<file path="src/rtl/uart_frame_sequencer_if.sv">
// Frame/UART bus bundle for uart_frame_sequencer.
// slave = sequencer side, master = SPI front end and uart_tx bank side.
`timescale 1ns/1ps
interface uart_frame_sequencer_if #(
    parameter int NUM_OF_MODULES = 9
);
    logic                      frame_valid;
    logic                      frame_ready;
    logic [11:0]               sin_index;
    logic [3:0]                uart_id;
    logic [NUM_OF_MODULES-1:0] module_en;
    logic [NUM_OF_MODULES-1:0] tx_busy;
    logic [NUM_OF_MODULES-1:0] start_tx;
    logic [7:0]                data_to_tx;
    logic                      frame_done;
    logic                      timeout_err;
    logic [NUM_OF_MODULES-1:0] fail_mask;

    modport slave (
        input  frame_valid,
        input  sin_index,
        input  uart_id,
        input  module_en,
        input  tx_busy,
        output frame_ready,
        output start_tx,
        output data_to_tx,
        output frame_done,
        output timeout_err,
        output fail_mask
    );

    modport master (
        output frame_valid,
        output sin_index,
        output uart_id,
        output module_en,
        output tx_busy,
        input  frame_ready,
        input  start_tx,
        input  data_to_tx,
        input  frame_done,
        input  timeout_err,
        input  fail_mask
    );
endinterface

</file>
<file path="src/rtl/uart_frame_sequencer.sv">
// Sequences the two-byte sine-index frame to the uart_tx bank.
// Optional FRAME_CHECKSUM_EN appends a third byte (byte1 ^ byte2).
`timescale 1ns/1ps
module uart_frame_sequencer #(
    parameter int NUM_OF_MODULES = 9,
    parameter int TIMEOUT_CYC    = 4096,
    parameter int CNT_W          = 13
) (
    input  logic clk,
    input  logic reset,
    uart_frame_sequencer_if.slave bus
);

    localparam int N = NUM_OF_MODULES;

`ifdef FRAME_CHECKSUM_EN
    localparam int             IDX_W    = 2;
    localparam logic [IDX_W-1:0] LAST_IDX = 2'd2;
`else
    localparam int             IDX_W    = 1;
    localparam logic [IDX_W-1:0] LAST_IDX = 1'b1;
`endif

    localparam logic [CNT_W-1:0] CNT_LAST = CNT_W'(TIMEOUT_CYC - 1);

    typedef enum logic [2:0] {
        S_IDLE,
        S_SEND,
        S_ACK,
        S_DRAIN,
        S_DONE
    } state_t;

    state_t           state_q, state_d;
    logic [7:0]       b1_q, b1_d;
    logic [7:0]       b2_q, b2_d;
    logic [7:0]       data_q, data_d;
    logic [N-1:0]     en_q, en_d;
    logic [N-1:0]     ack_q, ack_d;
    logic [N-1:0]     fail_q, fail_d;
    logic [CNT_W-1:0] cnt_q, cnt_d;
    logic [IDX_W-1:0] idx_q, idx_d;
    logic             terr_q, terr_d;

    logic [N-1:0]     start_o;
    logic             ready_o;
    logic             done_o;
    logic             terr_o;
    logic [N-1:0]     ack_now;
    logic [N-1:0]     drain_busy;
    logic             cnt_hit;
    logic [7:0]       next_byte;

    // Byte that follows the one currently on data_to_tx.
    always_comb begin
        next_byte = b2_q;
`ifdef FRAME_CHECKSUM_EN
        if (idx_q != '0) begin
            next_byte = b1_q ^ b2_q;
        end
`endif
    end

    // Phase bookkeeping: sticky ack, busy drain and timeout compare.
    always_comb begin
        ack_now    = ack_q | (bus.tx_busy & en_q);
        drain_busy = bus.tx_busy & en_q;
        cnt_hit    = (cnt_q == CNT_LAST);
    end

    // Next-state and output decode for the frame sequencer.
    always_comb begin
        state_d = state_q;
        b1_d    = b1_q;
        b2_d    = b2_q;
        data_d  = data_q;
        en_d    = en_q;
        ack_d   = ack_q;
        fail_d  = fail_q;
        cnt_d   = cnt_q;
        idx_d   = idx_q;
        terr_d  = terr_q;
        start_o = '0;
        ready_o = 1'b0;
        done_o  = 1'b0;
        terr_o  = 1'b0;

        unique case (state_q)
            S_IDLE: begin
                ready_o = 1'b1;
                if (bus.frame_valid) begin
                    b1_d   = {bus.uart_id, bus.sin_index[11:8]};
                    b2_d   = bus.sin_index[7:0];
                    en_d   = bus.module_en;
                    fail_d = '0;
                    terr_d = 1'b0;
                    idx_d  = '0;
                    ack_d  = '0;
                    cnt_d  = '0;
                    if (bus.module_en == '0) begin
                        state_d = S_DONE;
                    end else begin
                        data_d  = {bus.uart_id, bus.sin_index[11:8]};
                        state_d = S_SEND;
                    end
                end
            end
            S_SEND: begin
                start_o = en_q;
                ack_d   = bus.tx_busy & en_q;
                cnt_d   = '0;
                state_d = S_ACK;
            end
            S_ACK: begin
                start_o = en_q & ~ack_q;
                ack_d   = ack_now;
                cnt_d   = cnt_q + 1'b1;
                if (ack_now == en_q) begin
                    state_d = S_DRAIN;
                end else if (cnt_hit) begin
                    fail_d  = fail_q | (en_q & ~ack_now);
                    terr_d  = 1'b1;
                    state_d = S_DONE;
                end
            end
            S_DRAIN: begin
                cnt_d = cnt_q + 1'b1;
                if (drain_busy == '0) begin
                    if (idx_q == LAST_IDX) begin
                        state_d = S_DONE;
                    end else begin
                        idx_d   = idx_q + 1'b1;
                        data_d  = next_byte;
                        state_d = S_SEND;
                    end
                end else if (cnt_hit) begin
                    fail_d  = fail_q | drain_busy;
                    terr_d  = 1'b1;
                    state_d = S_DONE;
                end
            end
            S_DONE: begin
                done_o  = 1'b1;
                terr_o  = terr_q;
                terr_d  = 1'b0;
                state_d = S_IDLE;
            end
            default: begin
                state_d = S_IDLE;
            end
        endcase
    end

    // State and datapath registers; reset aborts any frame in flight.
    always_ff @(posedge clk or negedge reset) begin
        if (!reset) begin
            state_q <= S_IDLE;
            b1_q    <= '0;
            b2_q    <= '0;
            data_q  <= '0;
            en_q    <= '0;
            ack_q   <= '0;
            fail_q  <= '0;
            cnt_q   <= '0;
            idx_q   <= '0;
            terr_q  <= 1'b0;
        end else begin
            state_q <= state_d;
            b1_q    <= b1_d;
            b2_q    <= b2_d;
            data_q  <= data_d;
            en_q    <= en_d;
            ack_q   <= ack_d;
            fail_q  <= fail_d;
            cnt_q   <= cnt_d;
            idx_q   <= idx_d;
            terr_q  <= terr_d;
        end
    end

    assign bus.frame_ready = ready_o;
    assign bus.start_tx    = start_o;
    assign bus.data_to_tx  = data_q;
    assign bus.frame_done  = done_o;
    assign bus.timeout_err = terr_o;
    assign bus.fail_mask   = fail_q;

endmodule
</file>
<file path="src/flat_wrapper.sv">
// flat-port wrapper written by rule: the top's interface ports become plain ports
module uart_frame_sequencer_flat 
#(
    parameter int NUM_OF_MODULES = 9,
    parameter int TIMEOUT_CYC    = 4096,
    parameter int CNT_W          = 13
)
  (clk, reset, bus_frame_valid, bus_sin_index, bus_uart_id, bus_module_en, bus_tx_busy, bus_frame_ready, bus_start_tx, bus_data_to_tx, bus_frame_done, bus_timeout_err, bus_fail_mask);
  uart_frame_sequencer_if #(.NUM_OF_MODULES(NUM_OF_MODULES)) bus_i ();
  input  logic clk;
  input  logic reset;
  input wire logic [$bits(bus_i.frame_valid)-1:0] bus_frame_valid;
  input wire logic [$bits(bus_i.sin_index)-1:0] bus_sin_index;
  input wire logic [$bits(bus_i.uart_id)-1:0] bus_uart_id;
  input wire logic [$bits(bus_i.module_en)-1:0] bus_module_en;
  input wire logic [$bits(bus_i.tx_busy)-1:0] bus_tx_busy;
  output wire logic [$bits(bus_i.frame_ready)-1:0] bus_frame_ready;
  output wire logic [$bits(bus_i.start_tx)-1:0] bus_start_tx;
  output wire logic [$bits(bus_i.data_to_tx)-1:0] bus_data_to_tx;
  output wire logic [$bits(bus_i.frame_done)-1:0] bus_frame_done;
  output wire logic [$bits(bus_i.timeout_err)-1:0] bus_timeout_err;
  output wire logic [$bits(bus_i.fail_mask)-1:0] bus_fail_mask;
  assign bus_i.frame_valid = bus_frame_valid;
  assign bus_i.sin_index = bus_sin_index;
  assign bus_i.uart_id = bus_uart_id;
  assign bus_i.module_en = bus_module_en;
  assign bus_i.tx_busy = bus_tx_busy;
  assign bus_frame_ready = bus_i.frame_ready;
  assign bus_start_tx = bus_i.start_tx;
  assign bus_data_to_tx = bus_i.data_to_tx;
  assign bus_frame_done = bus_i.frame_done;
  assign bus_timeout_err = bus_i.timeout_err;
  assign bus_fail_mask = bus_i.fail_mask;
  uart_frame_sequencer #(.NUM_OF_MODULES(NUM_OF_MODULES), .TIMEOUT_CYC(TIMEOUT_CYC), .CNT_W(CNT_W)) u_core (.clk(clk), .reset(reset), .bus(bus_i));
endmodule
</file>
<file path="config.mk">
export PLATFORM = ihp-sg13g2
export DESIGN_NAME = uart_frame_sequencer_flat
export DESIGN_NICKNAME = d
export VERILOG_FILES = /design/src/rtl/uart_frame_sequencer_if.sv /design/src/rtl/uart_frame_sequencer.sv /design/src/flat_wrapper.sv
export SDC_FILE = /design/constraint.sdc
export NUM_CORES = 1
export LEC_CHECK = 0
export ABC_CLOCK_PERIOD_IN_PS = 2300
export BUFFER_PORTS_ARGS = -buffer_cell sg13g2_buf_2
export CAP_MARGIN = 20
export CORE_UTILIZATION = 55
export CTS_CLUSTER_DIAMETER = 60
export DETAILED_ROUTE_END_ITERATION = 12
export PLACE_DENSITY_LB_ADDON = 0.05
export SETUP_SLACK_MARGIN = 0.05
export SLEW_MARGIN = 0
export SYNTH_ARGS = -nofsm -noshare
export SYNTH_HDL_FRONTEND = slang
export SYNTH_SLANG_ARGS = --single-unit
</file>
<file path="constraint.sdc">
create_clock -name clk -period 2.3 [get_ports clk]
set_clock_uncertainty 0.05 [all_clocks]
set_input_delay 0.115 -clock clk [delete_from_list [all_inputs] [get_ports clk]]
set_output_delay 0.115 -clock clk [all_outputs]
set_load 0.02 [all_outputs]
</file>
== Word level (Yosys, flattened, before mapping) ==
Cells that the tools add are included.

* Register bits after elaboration: 61
* Bits in latches: 0
* Bits in writable memories: 0
* Bits in read-only memories: 0
* Input bits: 37
* Memories kept: 0

* $add $sub $neg: 2
* Multiply operators: 0
* Divide/modulo/power cells: 0
* Order comparisons: 0
* Equal/unequal tests: 14
* Shifts and indexed selects: 0
* Muxes and demuxes: 33
* Bitwise gates (word level): 8
* Reduce and logical (&&, ||, !) cells: 16

{| class="wikitable"
|+ Operators by type and width
! kind !! count
|-
| 9-bit one-hot mux with 3 select lines || 2
|-
| 9-bit 2-to-1 mux || 5
|-
| 13-bit one-hot mux with 3 select lines || 1
|-
| 8-bit 2-to-1 mux || 4
|-
| 9-bit bitwise AND || 3
|-
| 9-bit bitwise OR || 3
|-
| 9-bit logical NOT || 2
|-
| 3-bit 2-to-1 mux || 6
|-
| 9-bit inverter || 2
|-
| 9-bit one-hot mux with 2 select lines || 1
|-
| 8-bit one-hot mux with 2 select lines || 1
|-
| 13-bit by 1-bit adder with 13-bit output (second input constant) || 1
|-
| 13-bit by 12-bit == test with 1-bit output (second input constant) || 1
|-
| 13-bit 2-to-1 mux || 1
|-
| 3-bit one-hot mux with 4 select lines || 1
|-
| 2-bit != test (second input constant) || 5
|-
| 9-bit == test || 1
|-
| 1-bit 2-to-1 mux || 9
|-
| 3-bit nonzero test || 3
|-
| 3-bit by 2-bit == test with 1-bit output (second input constant) || 2
|-
| 2-bit by 1-bit != test with 1-bit output (second input constant) || 3
|-
| 2-bit AND reduction || 3
|-
| 6-bit AND reduction || 1
|-
| 5-bit AND reduction || 1
|-
| other kinds (11) || 11
|}

== Depth between registers and ports, before layout ==
* Depth after elaboration: 8
* Mapped depth: 7
* Gate-level depth less buffers: 5

== Least setup slack after synthesis ==
No wires, ideal clock.

* Kind: reg2reg
* Start: reg u_core.state_q[2]
* End: reg u_core.en_q[0]
* Arrival: 1055 ps
* Data required time: 2128 ps
* Slack: 1073 ps
* Stages on the path, launching flop included: 7
* Path buffers: 3
* Cell sequence: dfrbpq_1 > buf_4 > nor3_2 > and2_1 > buf_2 > buf_2 > mux2_1

* Longest elaborated chain between the ends: 2

{| class="wikitable"
|+ Ends and longest elaborated chain
! what !! RTL line !! text
|-
| start: declaration || uart_frame_sequencer.sv:34 || <nowiki>state_t state_q, state_d;</nowiki>
|-
| start signal: assignment || uart_frame_sequencer.sv:168 || <nowiki>state_q <= state_d;</nowiki>
|-
| 3-bit logical NOT || -- ||
|-
| 2-bit AND reduction (no line) || -- ||
|-
| end signal: assignment || uart_frame_sequencer.sv:172 || <nowiki>en_q <= en_d;</nowiki>
|-
| end: declaration || uart_frame_sequencer.sv:38 || <nowiki>logic [N-1:0] en_q, en_d;</nowiki>
|}

No other way between the ends.
A chain may end at the register's enable or synchronous reset.

== Worst setup path in the final report ==
* Start: reg u_core.state_q[1]
* End: reg u_core.data_q[6], in the netlist u_core.bus.data_to_tx[6]

* Longest elaborated chain between the ends: 3

{| class="wikitable"
|+ Ends and longest elaborated chain
! what !! RTL line !! text
|-
| 3-bit by 2-bit == test with 1-bit output / 3-bit logical NOT (equally long branches) || -- ||
|-
| 2-bit != test (no line) (tied with other cells) || -- ||
|-
| 5-bit AND reduction (no line) || -- ||
|-
| end signal: assignment || uart_frame_sequencer.sv:171 || <nowiki>data_q <= data_d;</nowiki>
|-
| end: declaration || uart_frame_sequencer.sv:37 || <nowiki>logic [7:0] data_q, data_d;</nowiki>
|}

Parallel ways exist; a longest one is shown, timed or not.

==> impl_metrics.csv <==
group,metric,value,unit
layout,layout.cells.non_filler,490,
logic_synthesis,netlist_instances,360,
pwr,vdd_ir_drop_max,6.71,mV
floorplan,taps,0,
clock_network,postCtsSetupRepairBufs,0,
global_route,grt_pass1_vias,3184,
routing,drtAntennaViolNets,0,
sta,timing.final.ws_setup,0.650,ns
routing,firstDrtPassIters,4,
clock_network,cts-root-buf,"buf_4",
place,portBuffers,65,
floorplan,die_y,141,um
floorplan,coreArea,10700,um2
floorplan,dieArea,19800,um2
floorplan,io_pins,66,
global_route,grt_usage,9.02,%
layout,mostFrequentLayoutCell,"buf_2",
global_route,use_metal4,0,%
critical_path,critPathRequiredTime,2.46,ns
sta,period_share,71.7,%
hold_path,hold_end,"u_core.bus.data_to_tx[7]$_DFFE_PN0P_",
sta,slew_violations,0,
routing,drc,0,
pwr,p_per_area,541,nW/um2
logic_synthesis,netlist_area,6140,um2
layout,finish.utilization,71.7,%
sta,max_slew_margin,77.9,%
place,place_ws,0.682,ns
clock_network,clk_latency,0.33,ns
critical_path,r2r_end,"u_core.bus.data_to_tx[6]$_DFFE_PN0P_",
sta,max_freq,606,MHz
routing,drt_iter0_markers,169,
critical_path,crit_path_start_kind,"register",
logic_synthesis,yosys_warnings,1,
sta,tightest_slew,0.553,ns
clock_network,h-tree-depth,4,
logic_synthesis,yosysSeqAreaShare,48.6,%
place,dp.final_hpwl,9070,um
global_route,top_usage_layer,"Metal2",
run,maxCapViolations,0,
clock_network,cts.sinks,61,
global_route,use_metal3,14.7,%
routing,num_vias,3058,
hold_path,worstHoldStart,"bus_uart_id[3]",
global_route,grt_max_degree,17,
clock_network,path_clk_slew,0.03,ns
critical_path,cp-end-kind,"register",
hold_path,whs_path_depth,3,
clock_network,cts_tree,"built",
pwr,p_leak,0.246,uW
layout,area_growth,25.3,%
layout,diodes,0,
outcome,outcome,"complete, but fails checks",
critical_path,critical_path_class,"register to register",
global_route,metal2_usage,22.2,%
layout,drive_gt1_share,18.6,%
critical_path,r2r-start,"u_core.state_q[1]$_DFFE_PN0P_",
critical_path,crit_arrival,1.81,ns
critical_path,timing.reg2reg.worst_path_depth,6,
floorplan,row_count,27,
layout,fin_nets,526,
routing,viasPerCell,6.24,
global_route,antenna_found_initial,0,
clock_network,cts_buffer_depth,2,
global_route,grt_pass1_wl,20000,um
outcome,violations,"max-fanout violations",
logic_synthesis,yosys.cell_types.count,34,
clock_network,cts_buffers,17,
logic_synthesis,synth_nets,397,
sta,drv_fanout,1,
routing,drt-total-wl,12300,um
routing,post_drt_wl_per_cell,25.1,um
floorplan,die_w,141,um
global_route,grt_overflow,0,
sta,hold_viol_final,0,
sta,setup_viol,0,
critical_path,startpoint,"u_core.state_q[1]$_DFFE_PN0P_",
hold_path,hold_path.class,"input pin to register",
logic_synthesis,synth-seq-cells,61,
sta,fin_crit,1.65,ns
place,routabilityCongestion,0.519,
floorplan,initial_core_util,57.3,%
place,dp_cells,437,
critical_path,reg2reg_slack,0.65,ns
critical_path,cp_max_fo,8,
logic_synthesis,synth_area_per_cell,17.1,um2
sta,final.setup.tns,0,ns
layout,final_cell_mix,"66 x buf_2, 61 x dfrbpq_1, 50 x o21ai_1",
sta,rsz0062_at_grt,"no",
-- cell families (layout without fill, tap and decap cells) --
group | count (synthesis) | count (layout) | synth area share [%]
multiplexers | 40 | 40 | 11.8
buffers and inverters | 27 | 157 | 4.05
AND/OR/NAND/NOR | 156 | 156 | 23.5
flip-flops | 61 | 61 | 48.6
AO/OA/AOI/OAI | 76 | 76 | 12.0
-- sequential cells by signal, summed over array words and instances, names as in the netlist --
register / count
u_core.idx_q: 1
u_core.bus.fail_mask: 9
u_core.cnt_q: 13
u_core.b2_q: 8
u_core.ack_q: 9
u_core.state_q: 3
u_core.bus.data_to_tx: 8
u_core.en_q: 9
u_core.terr_q: 1
-- worst max-delay path: stages (launching register included) --
cell      delay, ns
dfrbpq_1       0.24
buf_1          0.20
nor2b_2        0.21
nand2_1        0.14
nor3_1         0.17
o21ai_1        0.32
mux2_1         0.20
-- power by group --
part / switching (uW) / internal (uW) / total [uW]
combinational: 597 / 570 / 1170
sequential: 240 / 1930 / 2170
clock: 301 / 527 / 828
total: 1140 / 3030 / 4170
-- layer usage --
metal,vias to the layer above,routed length (um)
Metal4,0,344
Metal3,72,5750
Metal1,1600,-
Metal5,-,0
Metal2,1386,6220
-- Yosys cell counts (all sizes together) --
| library cell | instances | area (um2) |
|---|---|---|
| a221oi | 2 | 29.0 |
| or3 | 1 | 12.7 |
| dfrbpq | 61 | 2990 |
| nand2b | 7 | 63.5 |
| and3 | 14 | 178 |
| nand3b | 1 | 12.7 |
| inv | 11 | 59.9 |
| buf | 16 | 189 |
| or2 | 3 | 29.0 |
| a21o | 2 | 25.4 |
| nor4 | 6 | 65.3 |
| nor2 | 19 | 142 |
| nor3 | 17 | 161 |
| nand4 | 6 | 65.3 |
| mux2 | 40 | 728 |
| o21ai | 50 | 454 |
| and2 | 18 | 163 |
| nand3 | 10 | 90.7 |
| or4 | 2 | 29.0 |
| nor2b | 3 | 30.8 |
| a21oi | 7 | 63.5 |
| nand2 | 44 | 327 |
| and4 | 5 | 74.4 |
| a22oi | 15 | 163 |
-- metrics by stage --
stage | instance area, um2 | power, uW | hold slack (ns)
6_report | 7700 | 4170 | 0.0287
5_1_grt | 7700 | 4400 | 0.000123
3_3_place_gp | 6750 | 3290 | 0.221
2_1_floorplan | 6140 | 2960 | 0.162
4_1_cts | 7660 | 4190 | 0.00185
3_5_place_dp | 6750 | 3310 | 0.225
-- worst max path at each step --
stage	endpoint	depth (start not counted)	slack, ns
after CTS	u_core.bus.data_to_tx[6]$_DFFE_PN0P_	6	0.67
after global placement	u_core.bus.data_to_tx[7]$_DFFE_PN0P_	6	0.71
after detailed placement	u_core.bus.data_to_tx[5]$_DFFE_PN0P_	6	0.68
after global routing	u_core.bus.data_to_tx[2]$_DFFE_PN0P_	6	0.54
after floorplan	u_core.en_q[0]$_DFFE_PN0P_	6	1.07
final	u_core.bus.data_to_tx[6]$_DFFE_PN0P_	6	0.65
-- layout make-up --
type                       instances  area [um2]
timing repair buffer             126        1330
clock inverter                     3        16.3
fill                             490        3030
clock buffer                      17         392
sequential                        61        2990
inverter                          11        59.9
multi-input combinational        272        2910
-- repair_timing --
action | 4_1_cts | 5_1_grt
endpoints found under the hold margin | 34 | 2
gates resized for setup | 0 | 0
hold buffers | 31 | 2
Note: power is estimated with default switching activity, not from simulation.
